===== src/rtl/cam_line_centroid_if.sv =====
// Pixel stream from the camera capture block: one RGB565 pixel per cycle
// with its column/row address, qualified by cap_en. There is no backpressure.
interface cam_line_centroid_if;
    logic [15:0] cap_dout;
    logic [9:0]  cap_addr_x;
    logic [9:0]  cap_addr_y;
    logic        cap_en;

    modport master (
        output cap_dout,
        output cap_addr_x,
        output cap_addr_y,
        output cap_en
    );

    modport slave (
        input  cap_dout,
        input  cap_addr_x,
        input  cap_addr_y,
        input  cap_en
    );
endinterface


===== src/rtl/cam_line_centroid.sv =====
// Per-frame centroid of dark pixels inside a row band, for line tracking.
// Stage 1 converts RGB565 to 8-bit luma and flags start/end of frame,
// stage 2 thresholds and accumulates column sum and count, and the frame end
// hands a snapshot to a 25-step restoring divider whose result is published
// as held registers plus a one-cycle valid pulse.
module cam_line_centroid #(
    parameter int IMG_W   = 320,
    parameter int IMG_H   = 240,
    parameter int MIN_PIX = 16
) (
    input  logic               CLK,
    input  logic               RST_X,
    cam_line_centroid_if.slave pix_if,
    input  logic [7:0]         thresh,
    input  logic [9:0]         roi_top,
    input  logic [9:0]         roi_bot,
    output logic [9:0]         cent_x,
    output logic [16:0]        cent_cnt,
    output logic               cent_found,
    output logic               cent_valid,
    output logic               frame_drop
);

    localparam logic [9:0]  X_LAST   = 10'(IMG_W - 1);
    localparam logic [9:0]  Y_LAST   = 10'(IMG_H - 1);
    localparam logic [16:0] MIN_CNT  = 17'(MIN_PIX);
    localparam logic [4:0]  DIV_LAST = 5'd24;

    typedef enum logic [1:0] {
        ST_IDLE = 2'd0,
        ST_DIV  = 2'd1,
        ST_DONE = 2'd2
    } state_t;

    // Luma approximation Y = (2R + 5G + B) / 8 on bit-replicated 8-bit channels.
    function automatic logic [7:0] luma8(input logic [15:0] px);
        logic [7:0]  r8;
        logic [7:0]  g8;
        logic [7:0]  b8;
        logic [10:0] acc;
        r8  = {px[15:11], px[15:13]};
        g8  = {px[10:5], px[10:9]};
        b8  = {px[4:0], px[4:2]};
        acc = {2'b00, r8, 1'b0} + ({3'b000, g8} * 11'd5) + {3'b000, b8};
        return 8'(acc >> 3);
    endfunction

    // Stage 1 registers
    logic        v1_d, v1_q;
    logic [7:0]  luma1_d, luma1_q;
    logic [9:0]  x1_d, x1_q;
    logic [9:0]  row1_d, row1_q;
    logic        sof1_d, sof1_q;
    logic        eof1_d, eof1_q;

    // Stage 2 accumulators
    logic [24:0] sum_d, sum_q;
    logic [16:0] cnt_d, cnt_q;
    logic        hit_s;
    logic        eof_s;
    logic [24:0] new_sum_s;
    logic [16:0] new_cnt_s;

    // Divider and result registers
    state_t      state_d, state_q;
    logic [4:0]  iter_d, iter_q;
    logic [16:0] rem_d, rem_q;
    logic [24:0] quo_d, quo_q;
    logic [16:0] dvs_d, dvs_q;
    logic [16:0] snap_cnt_d, snap_cnt_q;
    logic [17:0] shifted_s;
    logic [9:0]  cent_x_d, cent_x_q;
    logic [16:0] cent_cnt_d, cent_cnt_q;
    logic        cent_found_d, cent_found_q;
    logic        cent_valid_d, cent_valid_q;
    logic        frame_drop_d, frame_drop_q;

    // Stage 1: luma conversion and frame-boundary flags for the incoming pixel.
    always_comb begin
        v1_d    = pix_if.cap_en;
        luma1_d = luma8(pix_if.cap_dout);
        x1_d    = pix_if.cap_addr_x;
        row1_d  = pix_if.cap_addr_y;
        sof1_d  = (pix_if.cap_addr_x == 10'd0) && (pix_if.cap_addr_y == 10'd0);
        eof1_d  = (pix_if.cap_addr_x == X_LAST) && (pix_if.cap_addr_y == Y_LAST);
    end

    // Stage 1 pipeline register.
    always_ff @(posedge CLK or negedge RST_X) begin
        if (!RST_X) begin
            v1_q    <= 1'b0;
            luma1_q <= 8'd0;
            x1_q    <= 10'd0;
            row1_q  <= 10'd0;
            sof1_q  <= 1'b0;
            eof1_q  <= 1'b0;
        end else begin
            v1_q    <= v1_d;
            luma1_q <= luma1_d;
            x1_q    <= x1_d;
            row1_q  <= row1_d;
            sof1_q  <= sof1_d;
            eof1_q  <= eof1_d;
        end
    end

    // Stage 2: threshold/band test, accumulate; sof restarts, eof empties the accumulators.
    always_comb begin
        hit_s     = 1'b0;
        eof_s     = 1'b0;
        new_sum_s = sum_q;
        new_cnt_s = cnt_q;
        sum_d     = sum_q;
        cnt_d     = cnt_q;
        if (v1_q) begin
            hit_s = (luma1_q < thresh) && (row1_q >= roi_top) && (row1_q <= roi_bot);
            eof_s = eof1_q;
            if (sof1_q) begin
                new_sum_s = 25'd0;
                new_cnt_s = 17'd0;
            end else begin
                new_sum_s = sum_q;
                new_cnt_s = cnt_q;
            end
            if (hit_s) begin
                new_sum_s = new_sum_s + {15'd0, x1_q};
                new_cnt_s = new_cnt_s + 17'd1;
            end else begin
                new_sum_s = new_sum_s;
                new_cnt_s = new_cnt_s;
            end
            if (eof1_q) begin
                sum_d = 25'd0;
                cnt_d = 17'd0;
            end else begin
                sum_d = new_sum_s;
                cnt_d = new_cnt_s;
            end
        end else begin
            sum_d = sum_q;
            cnt_d = cnt_q;
        end
    end

    // Stage 2 accumulator registers.
    always_ff @(posedge CLK or negedge RST_X) begin
        if (!RST_X) begin
            sum_q <= 25'd0;
            cnt_q <= 17'd0;
        end else begin
            sum_q <= sum_d;
            cnt_q <= cnt_d;
        end
    end

    // Divider FSM: accept a snapshot when idle, run all 25 quotient steps, publish in DONE.
    always_comb begin
        state_d      = state_q;
        iter_d       = iter_q;
        rem_d        = rem_q;
        quo_d        = quo_q;
        dvs_d        = dvs_q;
        snap_cnt_d   = snap_cnt_q;
        cent_x_d     = cent_x_q;
        cent_cnt_d   = cent_cnt_q;
        cent_found_d = cent_found_q;
        cent_valid_d = 1'b0;
        frame_drop_d = 1'b0;
        shifted_s    = {rem_q, quo_q[24]};
        case (state_q)
            ST_IDLE: begin
                if (eof_s) begin
                    state_d    = ST_DIV;
                    iter_d     = 5'd0;
                    rem_d      = 17'd0;
                    quo_d      = new_sum_s;
                    dvs_d      = new_cnt_s;
                    snap_cnt_d = new_cnt_s;
                end else begin
                    state_d = ST_IDLE;
                end
            end
            ST_DIV: begin
                frame_drop_d = eof_s;
                // Dividend bits shift out of quo_q while quotient bits shift in.
                if (shifted_s >= {1'b0, dvs_q}) begin
                    rem_d = 17'(shifted_s - {1'b0, dvs_q});
                    quo_d = {quo_q[23:0], 1'b1};
                end else begin
                    rem_d = shifted_s[16:0];
                    quo_d = {quo_q[23:0], 1'b0};
                end
                if (iter_q == DIV_LAST) begin
                    state_d = ST_DONE;
                    iter_d  = 5'd0;
                end else begin
                    state_d = ST_DIV;
                    iter_d  = iter_q + 5'd1;
                end
            end
            ST_DONE: begin
                frame_drop_d = eof_s;
                cent_valid_d = 1'b1;
                cent_cnt_d   = snap_cnt_q;
                if (snap_cnt_q >= MIN_CNT) begin
                    cent_found_d = 1'b1;
                    cent_x_d     = quo_q[9:0];
                end else begin
                    cent_found_d = 1'b0;
                    cent_x_d     = cent_x_q;
                end
                state_d = ST_IDLE;
            end
            default: begin
                state_d = ST_IDLE;
            end
        endcase
    end

    // Divider state, operands and registered result outputs.
    always_ff @(posedge CLK or negedge RST_X) begin
        if (!RST_X) begin
            state_q      <= ST_IDLE;
            iter_q       <= 5'd0;
            rem_q        <= 17'd0;
            quo_q        <= 25'd0;
            dvs_q        <= 17'd0;
            snap_cnt_q   <= 17'd0;
            cent_x_q     <= 10'd0;
            cent_cnt_q   <= 17'd0;
            cent_found_q <= 1'b0;
            cent_valid_q <= 1'b0;
            frame_drop_q <= 1'b0;
        end else begin
            state_q      <= state_d;
            iter_q       <= iter_d;
            rem_q        <= rem_d;
            quo_q        <= quo_d;
            dvs_q        <= dvs_d;
            snap_cnt_q   <= snap_cnt_d;
            cent_x_q     <= cent_x_d;
            cent_cnt_q   <= cent_cnt_d;
            cent_found_q <= cent_found_d;
            cent_valid_q <= cent_valid_d;
            frame_drop_q <= frame_drop_d;
        end
    end

    assign cent_x     = cent_x_q;
    assign cent_cnt   = cent_cnt_q;
    assign cent_found = cent_found_q;
    assign cent_valid = cent_valid_q;
    assign frame_drop = frame_drop_q;

endmodule


===== src/flat_wrapper.sv =====
// flat-port wrapper written by rule: the top's interface ports become plain ports
module cam_line_centroid_flat 
#(
    parameter int IMG_W   = 320,
    parameter int IMG_H   = 240,
    parameter int MIN_PIX = 16
)
  (CLK, RST_X, thresh, roi_top, roi_bot, cent_x, cent_cnt, cent_found, cent_valid, frame_drop, pix_if_cap_dout, pix_if_cap_addr_x, pix_if_cap_addr_y, pix_if_cap_en);
  cam_line_centroid_if pix_if_i ();
  input  logic CLK;
  input  logic RST_X;
  input  logic [7:0] thresh;
  input  logic [9:0] roi_top;
  input  logic [9:0] roi_bot;
  output logic [9:0] cent_x;
  output logic [16:0] cent_cnt;
  output logic cent_found;
  output logic cent_valid;
  output logic frame_drop;
  input wire logic [$bits(pix_if_i.cap_dout)-1:0] pix_if_cap_dout;
  input wire logic [$bits(pix_if_i.cap_addr_x)-1:0] pix_if_cap_addr_x;
  input wire logic [$bits(pix_if_i.cap_addr_y)-1:0] pix_if_cap_addr_y;
  input wire logic [$bits(pix_if_i.cap_en)-1:0] pix_if_cap_en;
  assign pix_if_i.cap_dout = pix_if_cap_dout;
  assign pix_if_i.cap_addr_x = pix_if_cap_addr_x;
  assign pix_if_i.cap_addr_y = pix_if_cap_addr_y;
  assign pix_if_i.cap_en = pix_if_cap_en;
  cam_line_centroid #(.IMG_W(IMG_W), .IMG_H(IMG_H), .MIN_PIX(MIN_PIX)) u_core (.CLK(CLK), .RST_X(RST_X), .pix_if(pix_if_i), .thresh(thresh), .roi_top(roi_top), .roi_bot(roi_bot), .cent_x(cent_x), .cent_cnt(cent_cnt), .cent_found(cent_found), .cent_valid(cent_valid), .frame_drop(frame_drop));
endmodule

===== config.mk =====
export PLATFORM = ihp-sg13g2
export DESIGN_NAME = cam_line_centroid_flat
export DESIGN_NICKNAME = d
export VERILOG_FILES = /design/src/rtl/cam_line_centroid_if.sv /design/src/rtl/cam_line_centroid.sv /design/src/flat_wrapper.sv
export SDC_FILE = /design/constraint.sdc
export NUM_CORES = 1
export LEC_CHECK = 0
export BUFFER_PORTS_ARGS = -buffer_cell sg13g2_buf_4
export CELL_PAD_IN_SITES_DETAIL_PLACEMENT = 1
export CELL_PAD_IN_SITES_GLOBAL_PLACEMENT = 1
export CORE_MARGIN = 22
export CORE_UTILIZATION = 42
export DETAILED_ROUTE_END_ITERATION = 10
export GPL_TIMING_DRIVEN = 0
export PLACE_DENSITY_LB_ADDON = 0.12
export SYNTH_ARGS = -nofsm -noshare
export SYNTH_HDL_FRONTEND = slang
export SYNTH_SLANG_ARGS = --single-unit

===== constraint.sdc =====
create_clock -name CLK -period 2.6 [get_ports CLK]
set_input_delay 0.26 -clock CLK [delete_from_list [all_inputs] [get_ports CLK]]
set_output_delay 0.26 -clock CLK [all_outputs]
set_load 0.03 [all_outputs]

---- After elaboration in Yosys (flattened, before gate mapping) ----
Cells that the tools add are included.
word-level totals
  register bits ........................... 169
  bits in latches ......................... 0
  bits in writable memories ............... 0
  memory bits (read-only) ................. 0
  bits of input ports ..................... 67
  memories kept ........................... 0
cells by class
  add/sub/neg operators ................... 6
  multiply operators ...................... 1
  div/mod/pow operators ................... 0
  $lt $le $gt $ge ......................... 5
  eq/ne operators ......................... 6
  shift operators ......................... 0
  mux-type cells .......................... 26
  bitwise gates (word level) .............. 0
  reductions and logical operators ........ 12
operators with widths
  cell                                                                    count
  25-bit two-way mux                                                      6
  17-bit two-way mux                                                      7
  25-bit case mux with 2 select lines                                     1
  17-bit case mux with 2 select lines                                     1
  25-bit by 10-bit adder with 25-bit output                               1
  10-bit zero test                                                        2
  18-bit by 17-bit >= comparator with 1-bit output                        1
  17-bit by 1-bit adder with 17-bit output, second input constant         1
  17-bit by 5-bit >= comparator with 1-bit output, second input constant  1
  17-bit subtractor                                                       1
  11-bit by 8-bit adder with 11-bit output                                1
  9-bit by 11-bit adder with 11-bit output                                1
  8-bit by 3-bit multiplier with 11-bit output, second input constant     1
  10-bit by 8-bit equality test with 1-bit output, second input constant  1
  10-bit by 9-bit equality test with 1-bit output, second input constant  1
  10-bit >= comparator                                                    1
  10-bit <= comparator                                                    1
  5-bit two-way mux                                                       2
  5-bit case mux with 2 select lines                                      1
  8-bit less-than comparator                                              1
  1-bit two-way mux                                                       6
  2-bit AND reduction                                                     3
  5-bit by 1-bit adder with 5-bit output, second input constant           1
  5-bit equality test, second input constant                              1
  other kinds (9)                                                         12

---- Logic depth before layout (Yosys ltp) ----
Gate-level depths: netlist of the first run.
  depth in word-level cells ............... 7
  gate-level depth with buffers ........... 15
  mapped depth without buffers ............ 12

---- Least setup slack after synthesis of the first run ----
Ideal clock, no wire load.
  kind .................................... input to register
  from .................................... in roi_bot[3]
  to ...................................... reg u_core.cnt_q[16]
  library setup time ...................... 0.119 ns
  arrival ................................. 1.939 ns
  setup slack ............................. 0.541 ns
  stages .................................. 14
  path buffers ............................ 2
  cell sequence ........................... inv_1 > a221oi_1 > a221oi_1 > o21ai_1 > a221oi_1 > o21ai_1 > and4_1 > buf_8 > nand4_1 > buf_4 > nor4_2 > nand3_1 > or4_1 > nand3_1
between the ends
  cells in the longest elaborated chain, start to end .. 4
ends and longest elaborated chain
  what                    line                      source
  start: declaration      flat_wrapper.sv:14        input logic [9:0] roi_bot;
  10-bit <= comparator    cam_line_centroid.sv:116  hit_s = (luma1_q < thresh) && (row1_q >= roi_top) && (row1_q <= roi_bot);
  1-bit logical AND       cam_line_centroid.sv:116
  17-bit two-way mux      cam_line_centroid.sv:125  if (hit_s) begin
  17-bit two-way mux      cam_line_centroid.sv:132  if (eof1_q) begin
  end signal: assignment  cam_line_centroid.sv:152  cnt_q <= cnt_d;
  end: declaration        cam_line_centroid.sv:58   logic [16:0] cnt_d, cnt_q;
No other way between the ends.
A chain may end at the register's enable or synchronous reset.

---- Final worst setup path of the first run ----
  from .................................... reg u_core.row1_q[0]
  to ...................................... reg u_core.cnt_q[16]
between the ends
  cells in the longest elaborated chain, start to end .. 5
  elaborated cells on any way between the ends .. 6
  classes of those cells .................. order compare (2); mux (2); reduce/logical (2)
ends and longest elaborated chain
  what                      line                      source
  start: declaration        cam_line_centroid.sv:52   logic [9:0] row1_d, row1_q;
  start signal: assignment  cam_line_centroid.sv:101  row1_q <= row1_d;
  10-bit >= comparator      cam_line_centroid.sv:116
  1-bit logical AND         cam_line_centroid.sv:116
  1-bit logical AND *       cam_line_centroid.sv:116
  17-bit two-way mux *      cam_line_centroid.sv:125
  17-bit two-way mux *      cam_line_centroid.sv:132
Mark *: on every way between the ends. The rest lies on a longest branch, timed or not.

==> impl_metrics.py, run 1 <==
metrics = {
    "critical_path": {
        "reg2reg_from": "u_core.row1_q[0]",
        "critPathSlowestCell": "nor4_2",
        "cp.required_ps": 2850,
        "critPathTopFamily": "simple AND/OR/NAND/NOR gates",
        "arrival_ps": 2680,
        "cp_max_fo": 6,
        "cp-start-kind": "flip-flop",
        "path_common_cell": "a221oi_1",
        "path_buf_inv": 3,
        "cp-end-kind": "flip-flop",
        "slowest_delay_ps": 300,
        "crit_chain": "nor2b_2, a221oi_1, a221oi_1, o21ai_1, a221oi_1, o21ai_1, and4_1, buf_8, nand4_1, buf_4, nor4_2, nand3_1, buf_2, or4_1, nand3_1",
        "setup.worst_path.class": "reg -> reg",
        "critPathLaunch": "u_core.row1_q[0]",
    },
    "die": {
        "fp.coreArea_mm2": 0.0452,
        "tap_cells": 0,
        "chipWidth_um": 258,
        "initial_core_util": 0.426,
        "fp.dieArea_mm2": 0.0666,
        "std_cell_rows": 56,
        "ios": 97,
        "fp.dieH_um": 258,
    },
    "synthesis": {
        "synth_nets": 1366,
        "avgSynthCellArea_um2": 14.8,
        "yosysUniqueCellTypes": 33,
        "synth-main-ff-cell": "dfrbpq_1",
        "seq_area_frac_synth": 0.430,
        "yosysWarnings": 1,
        "syn_inst": 1299,
        "ys_ff_latch": 169,
        "synth_area_mm2": 0.0192,
    },
    "sta": {
        "finalClockSkew_ps": 6.43,
        "rsz0062_at_grt": "yes",
        "setup_viol": 0,
        "drv_fanout": 1,
        "relSlewSlack": 0.838,
        "whs_ps": 180,
        "finalCriticalPeriod_ps": 2430,
        "tightestPinTransition_ps": 406,
        "final-hold-violation-count": 0,
        "drv_slew": 0,
        "max_freq_ghz": 0.411,
        "min_period_over_period": 0.936,
        "finalSetupTns_ps": 0,
    },
    "detailed_routing": {
        "vias_per_cell": 6.32,
        "vias": 9825,
        "route.antenna.remaining_nets": 0,
        "drc": 0,
        "routed_wl_um": 46500,
        "dr.pass1.iters": 5,
        "drtIter0Drc": 444,
        "wl_per_cell_um": 29.9,
    },
    "run_status": {
        "violations": "max-fanout violations",
        "status": "finished, violations left",
    },
    "global_route": {
        "overflow": 0,
        "antenna_found_initial": 0,
        "grt_max_degree": 17,
        "grt_pass1_vias": 10400,
        "grt_first_pass_wirelength_um": 71600,
        "grt_use_total": 0.0931,
    },
    "job": {
        "maxCapViolations": 0,
    },
    "clock_tree": {
        "cts_tree": "built",
        "clk_path_buf_depth": 3,
        "cts_buffers": 49,
        "cts_root_buf": "buf_8",
        "clkTransAtPathRegs_ps": 30,
        "htree_levels": 5,
        "worstSkewPairLatency_ps": 370,
        "clock_sinks": 169,
    },
    "place": {
        "portBuffers": 86,
        "place_area_mm2": 0.0210,
        "dp.cells": 1461,
        "place.gp.congestion": 0.536,
        "hpwlAfterDp_um": 36200,
    },
    "power": {
        "p_sw_mw": 1.56,
        "pwr-share-comb": 0.141,
        "p_per_area_mw_per_mm2": 324,
        "sequentialPowerShare": 0.495,
        "fin_total_pwr_mw": 7.49,
        "power.internal_mw": 5.93,
        "leakage_nw": 1380,
        "p_clk_frac": 0.364,
        "ir_drop_mv": 4.40,
        "swShare": 0.208,
    },
    "layout": {
        "antennaDiodeCount": 0,
        "drive_gt1_frac": 0.108,
        "fin_nets": 1615,
        "nFillCells": 3116,
        "fin_area_mm2": 0.0231,
        "areaGrowthSynthToFinish_pct": 20.0,
        "final_cells": 1555,
    },
    "worst_hold_path": {
        "holdCritPathClass": "in -> reg",
        "hold_start": "pix_if_cap_dout[13]",
    },
}
repair_timing:
item                                    4_1_cts  5_1_grt
gates resized for setup                       0        6
endpoints found under the setup margin        0       36
hold buffers                                 21        0
endpoints found under the hold margin        21        0
setup buffers                                 0       15
cells in the final DEF (no fill, tap or decap):
| master | netlist | final |
|---|---|---|
| and4_1 | 7 | 7 |
| nor2_1 | 90 | 89 |
| nor2b_2 | 1 | 1 |
| a221oi_1 | 24 | 24 |
| nor2b_1 | 29 | 29 |
| xnor2_1 | 95 | 95 |
| mux2_1 | 28 | 28 |
| inv_1 | 65 | 74 |
| nand2_1 | 141 | 141 |
| dfrbpq_1 | 169 | 169 |
| xor2_1 | 28 | 28 |
| buf_2 | 9 | 14 |
| nor3_1 | 26 | 26 |
| nand3b_1 | 7 | 7 |
| buf_4 | 7 | 95 |
| nand2b_1 | 45 | 45 |
| or2_1 | 15 | 15 |
| or3_1 | 2 | 2 |
| buf_16 | 0 | 16 |
| nor4_2 | 3 | 3 |
| o21ai_1 | 174 | 174 |
| nor4_1 | 15 | 15 |
| nor3_2 | 2 | 2 |
| dlygate4sd3_1 | 0 | 21 |
| buf_8 | 1 | 35 |
| or4_1 | 2 | 2 |
| nor2_2 | 0 | 1 |
| a21o_1 | 30 | 30 |
| and3_1 | 9 | 9 |
| nand3_1 | 27 | 27 |
| buf_1 | 91 | 174 |
| a22oi_1 | 41 | 41 |
| a21oi_2 | 1 | 1 |
| and2_1 | 18 | 18 |
| nand4_1 | 22 | 22 |
| a21oi_1 | 75 | 75 |
worst min-delay path, stage by stage:
cell and delay (ps):
buf_2 110, a21oi_1 100, xor2_1 50
cell families (layout without fill, tap and decap cells):
| kind of cell | after synthesis | count (layout) | share of synthesized area |
|---|---|---|---|
| mux | 28 | 28 | 0.0264 |
| flops | 169 | 169 | 0.430 |
| xor+xnor | 123 | 123 | 0.0928 |
| compound gates | 345 | 345 | 0.179 |
| simple gates | 461 | 461 | 0.208 |
| buf+inv | 173 | 429 | 0.0635 |
power groups by stage:
stage | sequential (mW) | combinational (mW) | clock [mW]
after CTS | 3.70 | 1.04 | 2.76
after global routing | 3.72 | 1.17 | 2.87
after detailed placement | 3.73 | 1.01 | 0
after global placement | 3.73 | 0.962 | 0
final | 3.71 | 1.05 | 2.73
after floorplan | 3.71 | 0.716 | 0
synthesized netlist by cell type (29+ instances only):
cell,count,area [µm²]
a21o_1,30,381
a21oi_1,75,680
a22oi_1,41,445
buf_1,91,660
dfrbpq_1,169,8280
inv_1,65,354
nand2_1,141,1020
nand2b_1,45,408
nor2_1,90,653
nor2b_1,29,263
o21ai_1,174,1580
xnor2_1,95,1380
flip-flops by register name, summed over array words and instances (netlist names), 2 cells and up:
name	cells
u_core.luma1_q	8
u_core.x1_q	10
u_core.quo_q	25
u_core.cnt_q	17
u_core.state_q	2
u_core.cent_x	10
u_core.iter_q	5
u_core.sum_q	25
u_core.row1_q	10
u_core.rem_q	17
u_core.cent_cnt	17
u_core.snap_cnt_q	17
stage by stage:
step,utilization,setup WS (ps)
2_1_floorplan,-,541
3_3_place_gp,0.453,6.39
3_5_place_dp,0.465,-128
4_1_cts,0.507,33.7
5_1_grt,0.511,-38.8
6_report,0.511,167
final timing paths:
path | slack, ps | endpoint | cells past startpoint
worst max-delay path | 170 | u_core.cnt_q[16] | 15
worst min-delay path | 180 | u_core.luma1_q[4] | 3
worst max register to register | 170 | u_core.cnt_q[16] | 15
worst min register to register | 280 | u_core.cent_cnt[6] | 2
max in group asynchronous | 1340 | u_core.sum_q[16] | 6
min in group asynchronous | 260 | u_core.snap_cnt_q[2] | 2
layout make-up:
type,instances,area [µm²],share of cell area
Multi-Input combinational cell,957,9750,0.422
Clock buffer,49,1500,0.0651
Sequential cell,169,8280,0.359
Buffer,108,867,0.0376
Inverter,65,354,0.0153
Timing Repair Buffer,198,2290,0.0992
Clock inverter,9,49.0,0.00212
layer usage:
metal   vias to the layer above  track usage  routed length, µm  share of wire
Metal1                     5084            -                  -              -
Metal2                     4610        0.233              25000           0.54
Metal3                      131        0.147              20600           0.44
Metal4                        0      0.00166                921          0.020
Metal5                        -            0                  0              0
(Power assumes the default switching activity.)
==> inputs of run 2 (changes only) <==
--- a/config.mk
+++ b/config.mk
@@ -11,7 +11,6 @@
 export CORE_MARGIN = 22
 export CORE_UTILIZATION = 42
 export DETAILED_ROUTE_END_ITERATION = 10
-export GPL_TIMING_DRIVEN = 0
 export PLACE_DENSITY_LB_ADDON = 0.12
 export SYNTH_ARGS = -nofsm -noshare
 export SYNTH_HDL_FRONTEND = slang
==> impl_metrics.py, run 2 (synthesis results as in run 1) <==
metrics = {
    "critical_path": {
        "crit_chain": "nor2b_2, a221oi_1, a221oi_1, o21ai_1, a221oi_1, o21ai_1, and4_1, nand4_1, buf_1, nor3_1, buf_1, buf_1, a21oi_1, o21ai_1, o21ai_1",
        "critPathSlowestCell": "and4_1",
        "setup.worst_path.class": "reg -> reg",
        "arrival_ps": 2550,
        "cp.required_ps": 2850,
        "cp_max_fo": 8,
        "reg2reg_slack_ps": 300,
        "critPathTopFamily": "compound AO/OA/AOI/OAI gates",
        "cp-end-kind": "flip-flop",
        "path_buf_inv": 3,
        "slowest_delay_ps": 250,
        "path_common_cell": "o21ai_1",
        "cp-start-kind": "flip-flop",
    },
    "place": {
        "place.gp.congestion": 0.539,
        "hpwlAfterDp_um": 31900,
        "dp.cells": 1391,
        "portBuffers": 96,
    },
    "sta": {
        "drv_fanout": 1,
        "min_period_over_period": 0.884,
        "max_freq_ghz": 0.435,
        "setup_viol": 0,
        "whs_ps": 112,
        "relSlewSlack": 0.848,
        "finalCriticalPeriod_ps": 2300,
        "rsz0062_at_grt": "no",
        "drv_slew": 0,
        "final-hold-violation-count": 0,
        "tightestPinTransition_ps": 381,
        "finalSetupTns_ps": 0,
        "finalClockSkew_ps": 13.3,
    },
    "clock_tree": {
        "cts_resized": 0,
        "cts_tree": "built",
        "cts_root_buf": "buf_8",
        "cts_buffers": 49,
        "clock_sinks": 169,
        "clkTransAtPathRegs_ps": 30,
        "clk_path_buf_depth": 3,
        "htree_levels": 5,
        "worstSkewPairLatency_ps": 380,
    },
    "layout": {
        "drive_gt1_frac": 0.105,
        "fin_nets": 1531,
        "mostFrequentLayoutCells": "o21ai_1 (174), dfrbpq_1 (169), nand2_1 (141)",
        "final_cells": 1471,
        "nFillCells": 3066,
        "multiInputGateArea_mm2": 0.00974,
        "final_util": 0.496,
        "areaGrowthSynthToFinish_pct": 16.6,
        "ff_latch_area_mm2": 0.00828,
        "reg_top3": "u_core.quo_q: 25 flops, u_core.sum_q: 25 flops",
        "layout_commonest_cell": "o21ai_1",
        "antennaDiodeCount": 0,
    },
    "die": {
        "ios": 97,
        "tap_cells": 0,
        "initial_core_util": 0.426,
        "fp.coreArea_mm2": 0.0452,
        "std_cell_rows": 56,
        "chipWidth_um": 258,
        "fp.dieH_um": 258,
        "fp.dieArea_mm2": 0.0666,
    },
    "detailed_routing": {
        "wl_per_cell_um": 28.2,
        "dr.pass1.iters": 4,
        "drc": 0,
        "routed_wl_um": 41500,
        "drtIter0Drc": 426,
        "route.antenna.remaining_nets": 0,
        "vias_per_cell": 6.33,
        "vias": 9311,
    },
    "power": {
        "ir_drop_mv": 5.28,
        "p_per_area_mw_per_mm2": 331,
        "leakage_nw": 1440,
    },
    "run_status": {
        "violations": "max-fanout violations",
        "status": "finished, violations left",
    },
    "global_route": {
        "grt_pass1_vias": 10000,
        "antenna_found_initial": 0,
        "grt_max_degree": 17,
        "grt_use_total": 0.0839,
        "overflow": 0,
        "grt_first_pass_wirelength_um": 66100,
    },
    "job": {
        "maxCapViolations": 0,
    },
    "worst_hold_path": {
        "holdCritPathClass": "in -> async",
    },
}
## run 2: cell types whose count changed in the layout (fill, tap and decap cells not counted)
cell,delta
buf_1,-71
buf_2,-13
buf_4,+1
buf_8,-1
nor2_1,+1
nor2_2,-1
## run 2: final cells by class
cell class | count | share of cell area
Inverter | 65 | 0.0158
Timing Repair Buffer | 222 | 0.112
Clock buffer | 49 | 0.0670
Sequential cell | 169 | 0.369
Multi-Input combinational cell | 957 | 0.434
Clock inverter | 9 | 0.00218
## run 2: repair_timing
item	4_1_cts	5_1_grt
setup buffers	0	1
hold endpoints to repair	21	0
hold buffers	21	0
setup endpoints to repair	0	3
## run 2: per-layer routing
layer   track usage  vias to the layer above  wire length [µm]
Metal4            0                        0               582
Metal5            0                        -                 0
Metal3        0.139                       98             19300
Metal2        0.203                     4312             21700
Metal1            -                     4901                 -
## run 2: power breakdown
| part | switching [mW] | total [mW] | internal [mW] |
|---|---|---|---|
| combinational | 0.543 | 0.971 | 0.428 |
| sequential | 0.106 | 3.74 | 3.63 |
| clock | 0.886 | 2.72 | 1.84 |
| total | 1.53 | 7.43 | 5.90 |
## run 2: worst paths after layout
check / startpoint / endpoint / cells after the start
max: u_core.row1_q[0] / u_core.cnt_q[11] / 15
min: RST_X / u_core.luma1_q[1] / 1
max reg2reg: u_core.row1_q[0] / u_core.cnt_q[11] / 15
min reg2reg: u_core.cent_x[6] / u_core.cent_x[6] / 2
max in group asynchronous: RST_X / u_core.sum_q[1] / 4
min in group CLK: pix_if_cap_dout[13] / u_core.luma1_q[4] / 3
## run 2: stage by stage
stage          instance area (µm²)  worst slack (ps)  power [mW]
2_1_floorplan                19200               541        4.43
3_3_place_gp                 20500               206        4.69
3_5_place_dp                 20500               195        4.72
4_1_cts                      22400               265        7.48
5_1_grt                      22400               112        7.73
6_report                     22400               303        7.43
==> inputs of run 3 (changes only) <==
--- a/config.mk
+++ b/config.mk
@@ -12,6 +12,7 @@
 export CORE_UTILIZATION = 42
 export DETAILED_ROUTE_END_ITERATION = 10
 export PLACE_DENSITY_LB_ADDON = 0.12
+export REMOVE_ABC_BUFFERS = 1
 export SYNTH_ARGS = -nofsm -noshare
 export SYNTH_HDL_FRONTEND = slang
 export SYNTH_SLANG_ARGS = --single-unit
==> impl_metrics.py, run 3 (synthesis results as in run 1) <==
metrics = {
    "die": {
        "fp.dieH_um": 258,
        "tap_cells": 0,
        "fp.dieArea_mm2": 0.0666,
        "initial_core_util": 0.426,
        "fp.coreArea_mm2": 0.0452,
        "ios": 97,
        "std_cell_rows": 56,
        "chipWidth_um": 258,
    },
    "power": {
        "ir_drop_mv": 4.71,
        "fin_total_pwr_mw": 7.43,
        "leakage_nw": 1440,
        "p_clk_frac": 0.367,
        "p_per_area_mw_per_mm2": 331,
        "swShare": 0.207,
        "power.internal_mw": 5.89,
        "p_sw_mw": 1.54,
        "sequentialPowerShare": 0.504,
        "pwr-share-comb": 0.129,
    },
    "sta": {
        "finalSetupTns_ps": 0,
        "tightestPinTransition_ps": 420,
        "relSlewSlack": 0.833,
        "setup_viol": 0,
        "max_freq_ghz": 0.422,
        "finalClockSkew_ps": 18.0,
        "finalCriticalPeriod_ps": 2370,
        "rsz0062_at_grt": "no",
        "drv_slew": 0,
        "final-hold-violation-count": 0,
        "min_period_over_period": 0.912,
        "final.setup.worst_slack_ps": 230,
        "drv_fanout": 1,
    },
    "critical_path": {
        "reg2reg_slack_ps": 230,
        "critPathSlowestCell": "dfrbpq_1",
        "worstReg2RegEnd": "u_core.quo_q[19]",
        "path_common_cell": "o21ai_1",
        "slowest_delay_ps": 270,
        "crit_cells": 13,
        "cp.required_ps": 2840,
        "crit_chain": "a21o_1, a221oi_1, o21ai_1, nand4_1, a22oi_1, nor3_1, or2_1, nor4_2, buf_2, and2_1, nand2_1, mux2_1, o21ai_1",
        "crit_end": "u_core.quo_q[19]",
        "arrival_ps": 2610,
        "r2r_cells": 13,
        "setup.worst_path.class": "reg -> reg",
        "critPathLaunch": "u_core.sum_q[0]",
        "cp-start-kind": "flip-flop",
        "path_buf_inv": 1,
        "critPathTopFamily": "simple AND/OR/NAND/NOR gates",
        "reg2reg_from": "u_core.sum_q[0]",
        "cp-end-kind": "flip-flop",
        "cp_max_fo": 8,
    },
    "layout": {
        "fin_area_mm2": 0.0225,
        "layout_commonest_cell": "o21ai_1",
        "drive_gt1_frac": 0.108,
        "fin_nets": 1533,
        "reg_top3": "u_core.quo_q: 25 flops, u_core.sum_q: 25 flops",
        "multiInputGateArea_mm2": 0.00974,
        "nFillCells": 3067,
        "ff_latch_area_mm2": 0.00828,
        "antennaDiodeCount": 0,
        "final_util": 0.497,
        "areaGrowthSynthToFinish_pct": 16.7,
        "mostFrequentLayoutCells": "o21ai_1 (174), dfrbpq_1 (169), nand2_1 (141)",
    },
    "global_route": {
        "overflow": 0,
        "grt_use_total": 0.0846,
        "grt_pass1_vias": 9896,
        "antenna_found_initial": 0,
        "grt_max_degree": 17,
        "grt_first_pass_wirelength_um": 66400,
    },
    "clock_tree": {
        "clkTransAtPathRegs_ps": 30,
        "worstSkewPairLatency_ps": 380,
        "cts_resized": 0,
        "clk_path_buf_depth": 3,
        "cts_buffers": 49,
        "cts_root_buf": "buf_8",
        "clock_sinks": 169,
        "htree_levels": 5,
        "cts_tree": "built",
    },
    "run_status": {
        "status": "finished, violations left",
        "violations": "max-fanout violations",
    },
    "place": {
        "preCtsSetupSlack_ps": 159,
        "portBuffers": 96,
        "place_area_mm2": 0.0206,
        "place.gp.congestion": 0.545,
        "hpwlAfterDp_um": 32500,
    },
    "detailed_routing": {
        "drc": 0,
        "wl_per_cell_um": 28.5,
        "metal4WireLength_um": 637,
        "drt-metal2-wl_um": 22800,
        "routed_wl_um": 42000,
        "metal3_wirelength_um": 18600,
        "vias": 9371,
        "vias_per_cell": 6.36,
        "dr.pass1.iters": 4,
        "drtIter0Drc": 447,
        "route.antenna.remaining_nets": 0,
    },
    "worst_hold_path": {
        "holdCritPathClass": "in -> async",
    },
    "job": {
        "maxCapViolations": 0,
    },
}
run 3: how the worst min path moves through the flow:
| stage | to | start | slack (ps) | cells after the start |
|---|---|---|---|---|
| global route | u_core.sum_q[23] | RST_X | 100 | 1 |
| finish | u_core.sum_q[23] | RST_X | 120 | 1 |
| global placement | u_core.cent_cnt[16] | u_core.cent_cnt[16] | 280 | 2 |
| floorplan | u_core.sum_q[8] | u_core.sum_q[8] | 260 | 2 |
| detailed placement | u_core.cent_cnt[11] | u_core.cent_cnt[11] | 280 | 2 |
| CTS | u_core.sum_q[23] | RST_X | 110 | 1 |
run 3: power groups by stage:
stage | Clock (mW) | Sequential [mW] | Combinational [mW]
2_1_floorplan | 0 | 3.74 | 0.635
3_3_place_gp | 0 | 3.77 | 0.910
3_5_place_dp | 0 | 3.77 | 0.938
4_1_cts | 2.76 | 3.75 | 0.961
5_1_grt | 2.88 | 3.76 | 1.07
6_report | 2.72 | 3.75 | 0.959
run 3: area by class of cell:
class                      count  share of cell area
clock buffer                  49              0.0670
sequential                   169               0.369
multi-input combinational    957               0.434
inverter                      65              0.0157
clock inverter                 9             0.00218
timing repair buffer         224               0.113
run 3: per-stage QoR:
stage	instances	hold WS (ps)
2_1_floorplan	1191	263
3_3_place_gp	1394	275
3_5_place_dp	1394	279
4_1_cts	1473	106
5_1_grt	1473	99.7
6_report	1473	119
run 3: what timing repair did:
item,CTS,global route
hold endpoints to repair,21,0
setup buffers,0,0
hold buffers,21,0
run 3: layer usage:
metal   GRT usage  part of all wire
Metal2      0.215              0.54
Metal3      0.132              0.44
Metal4   0.000663             0.015
Metal5          0                 0
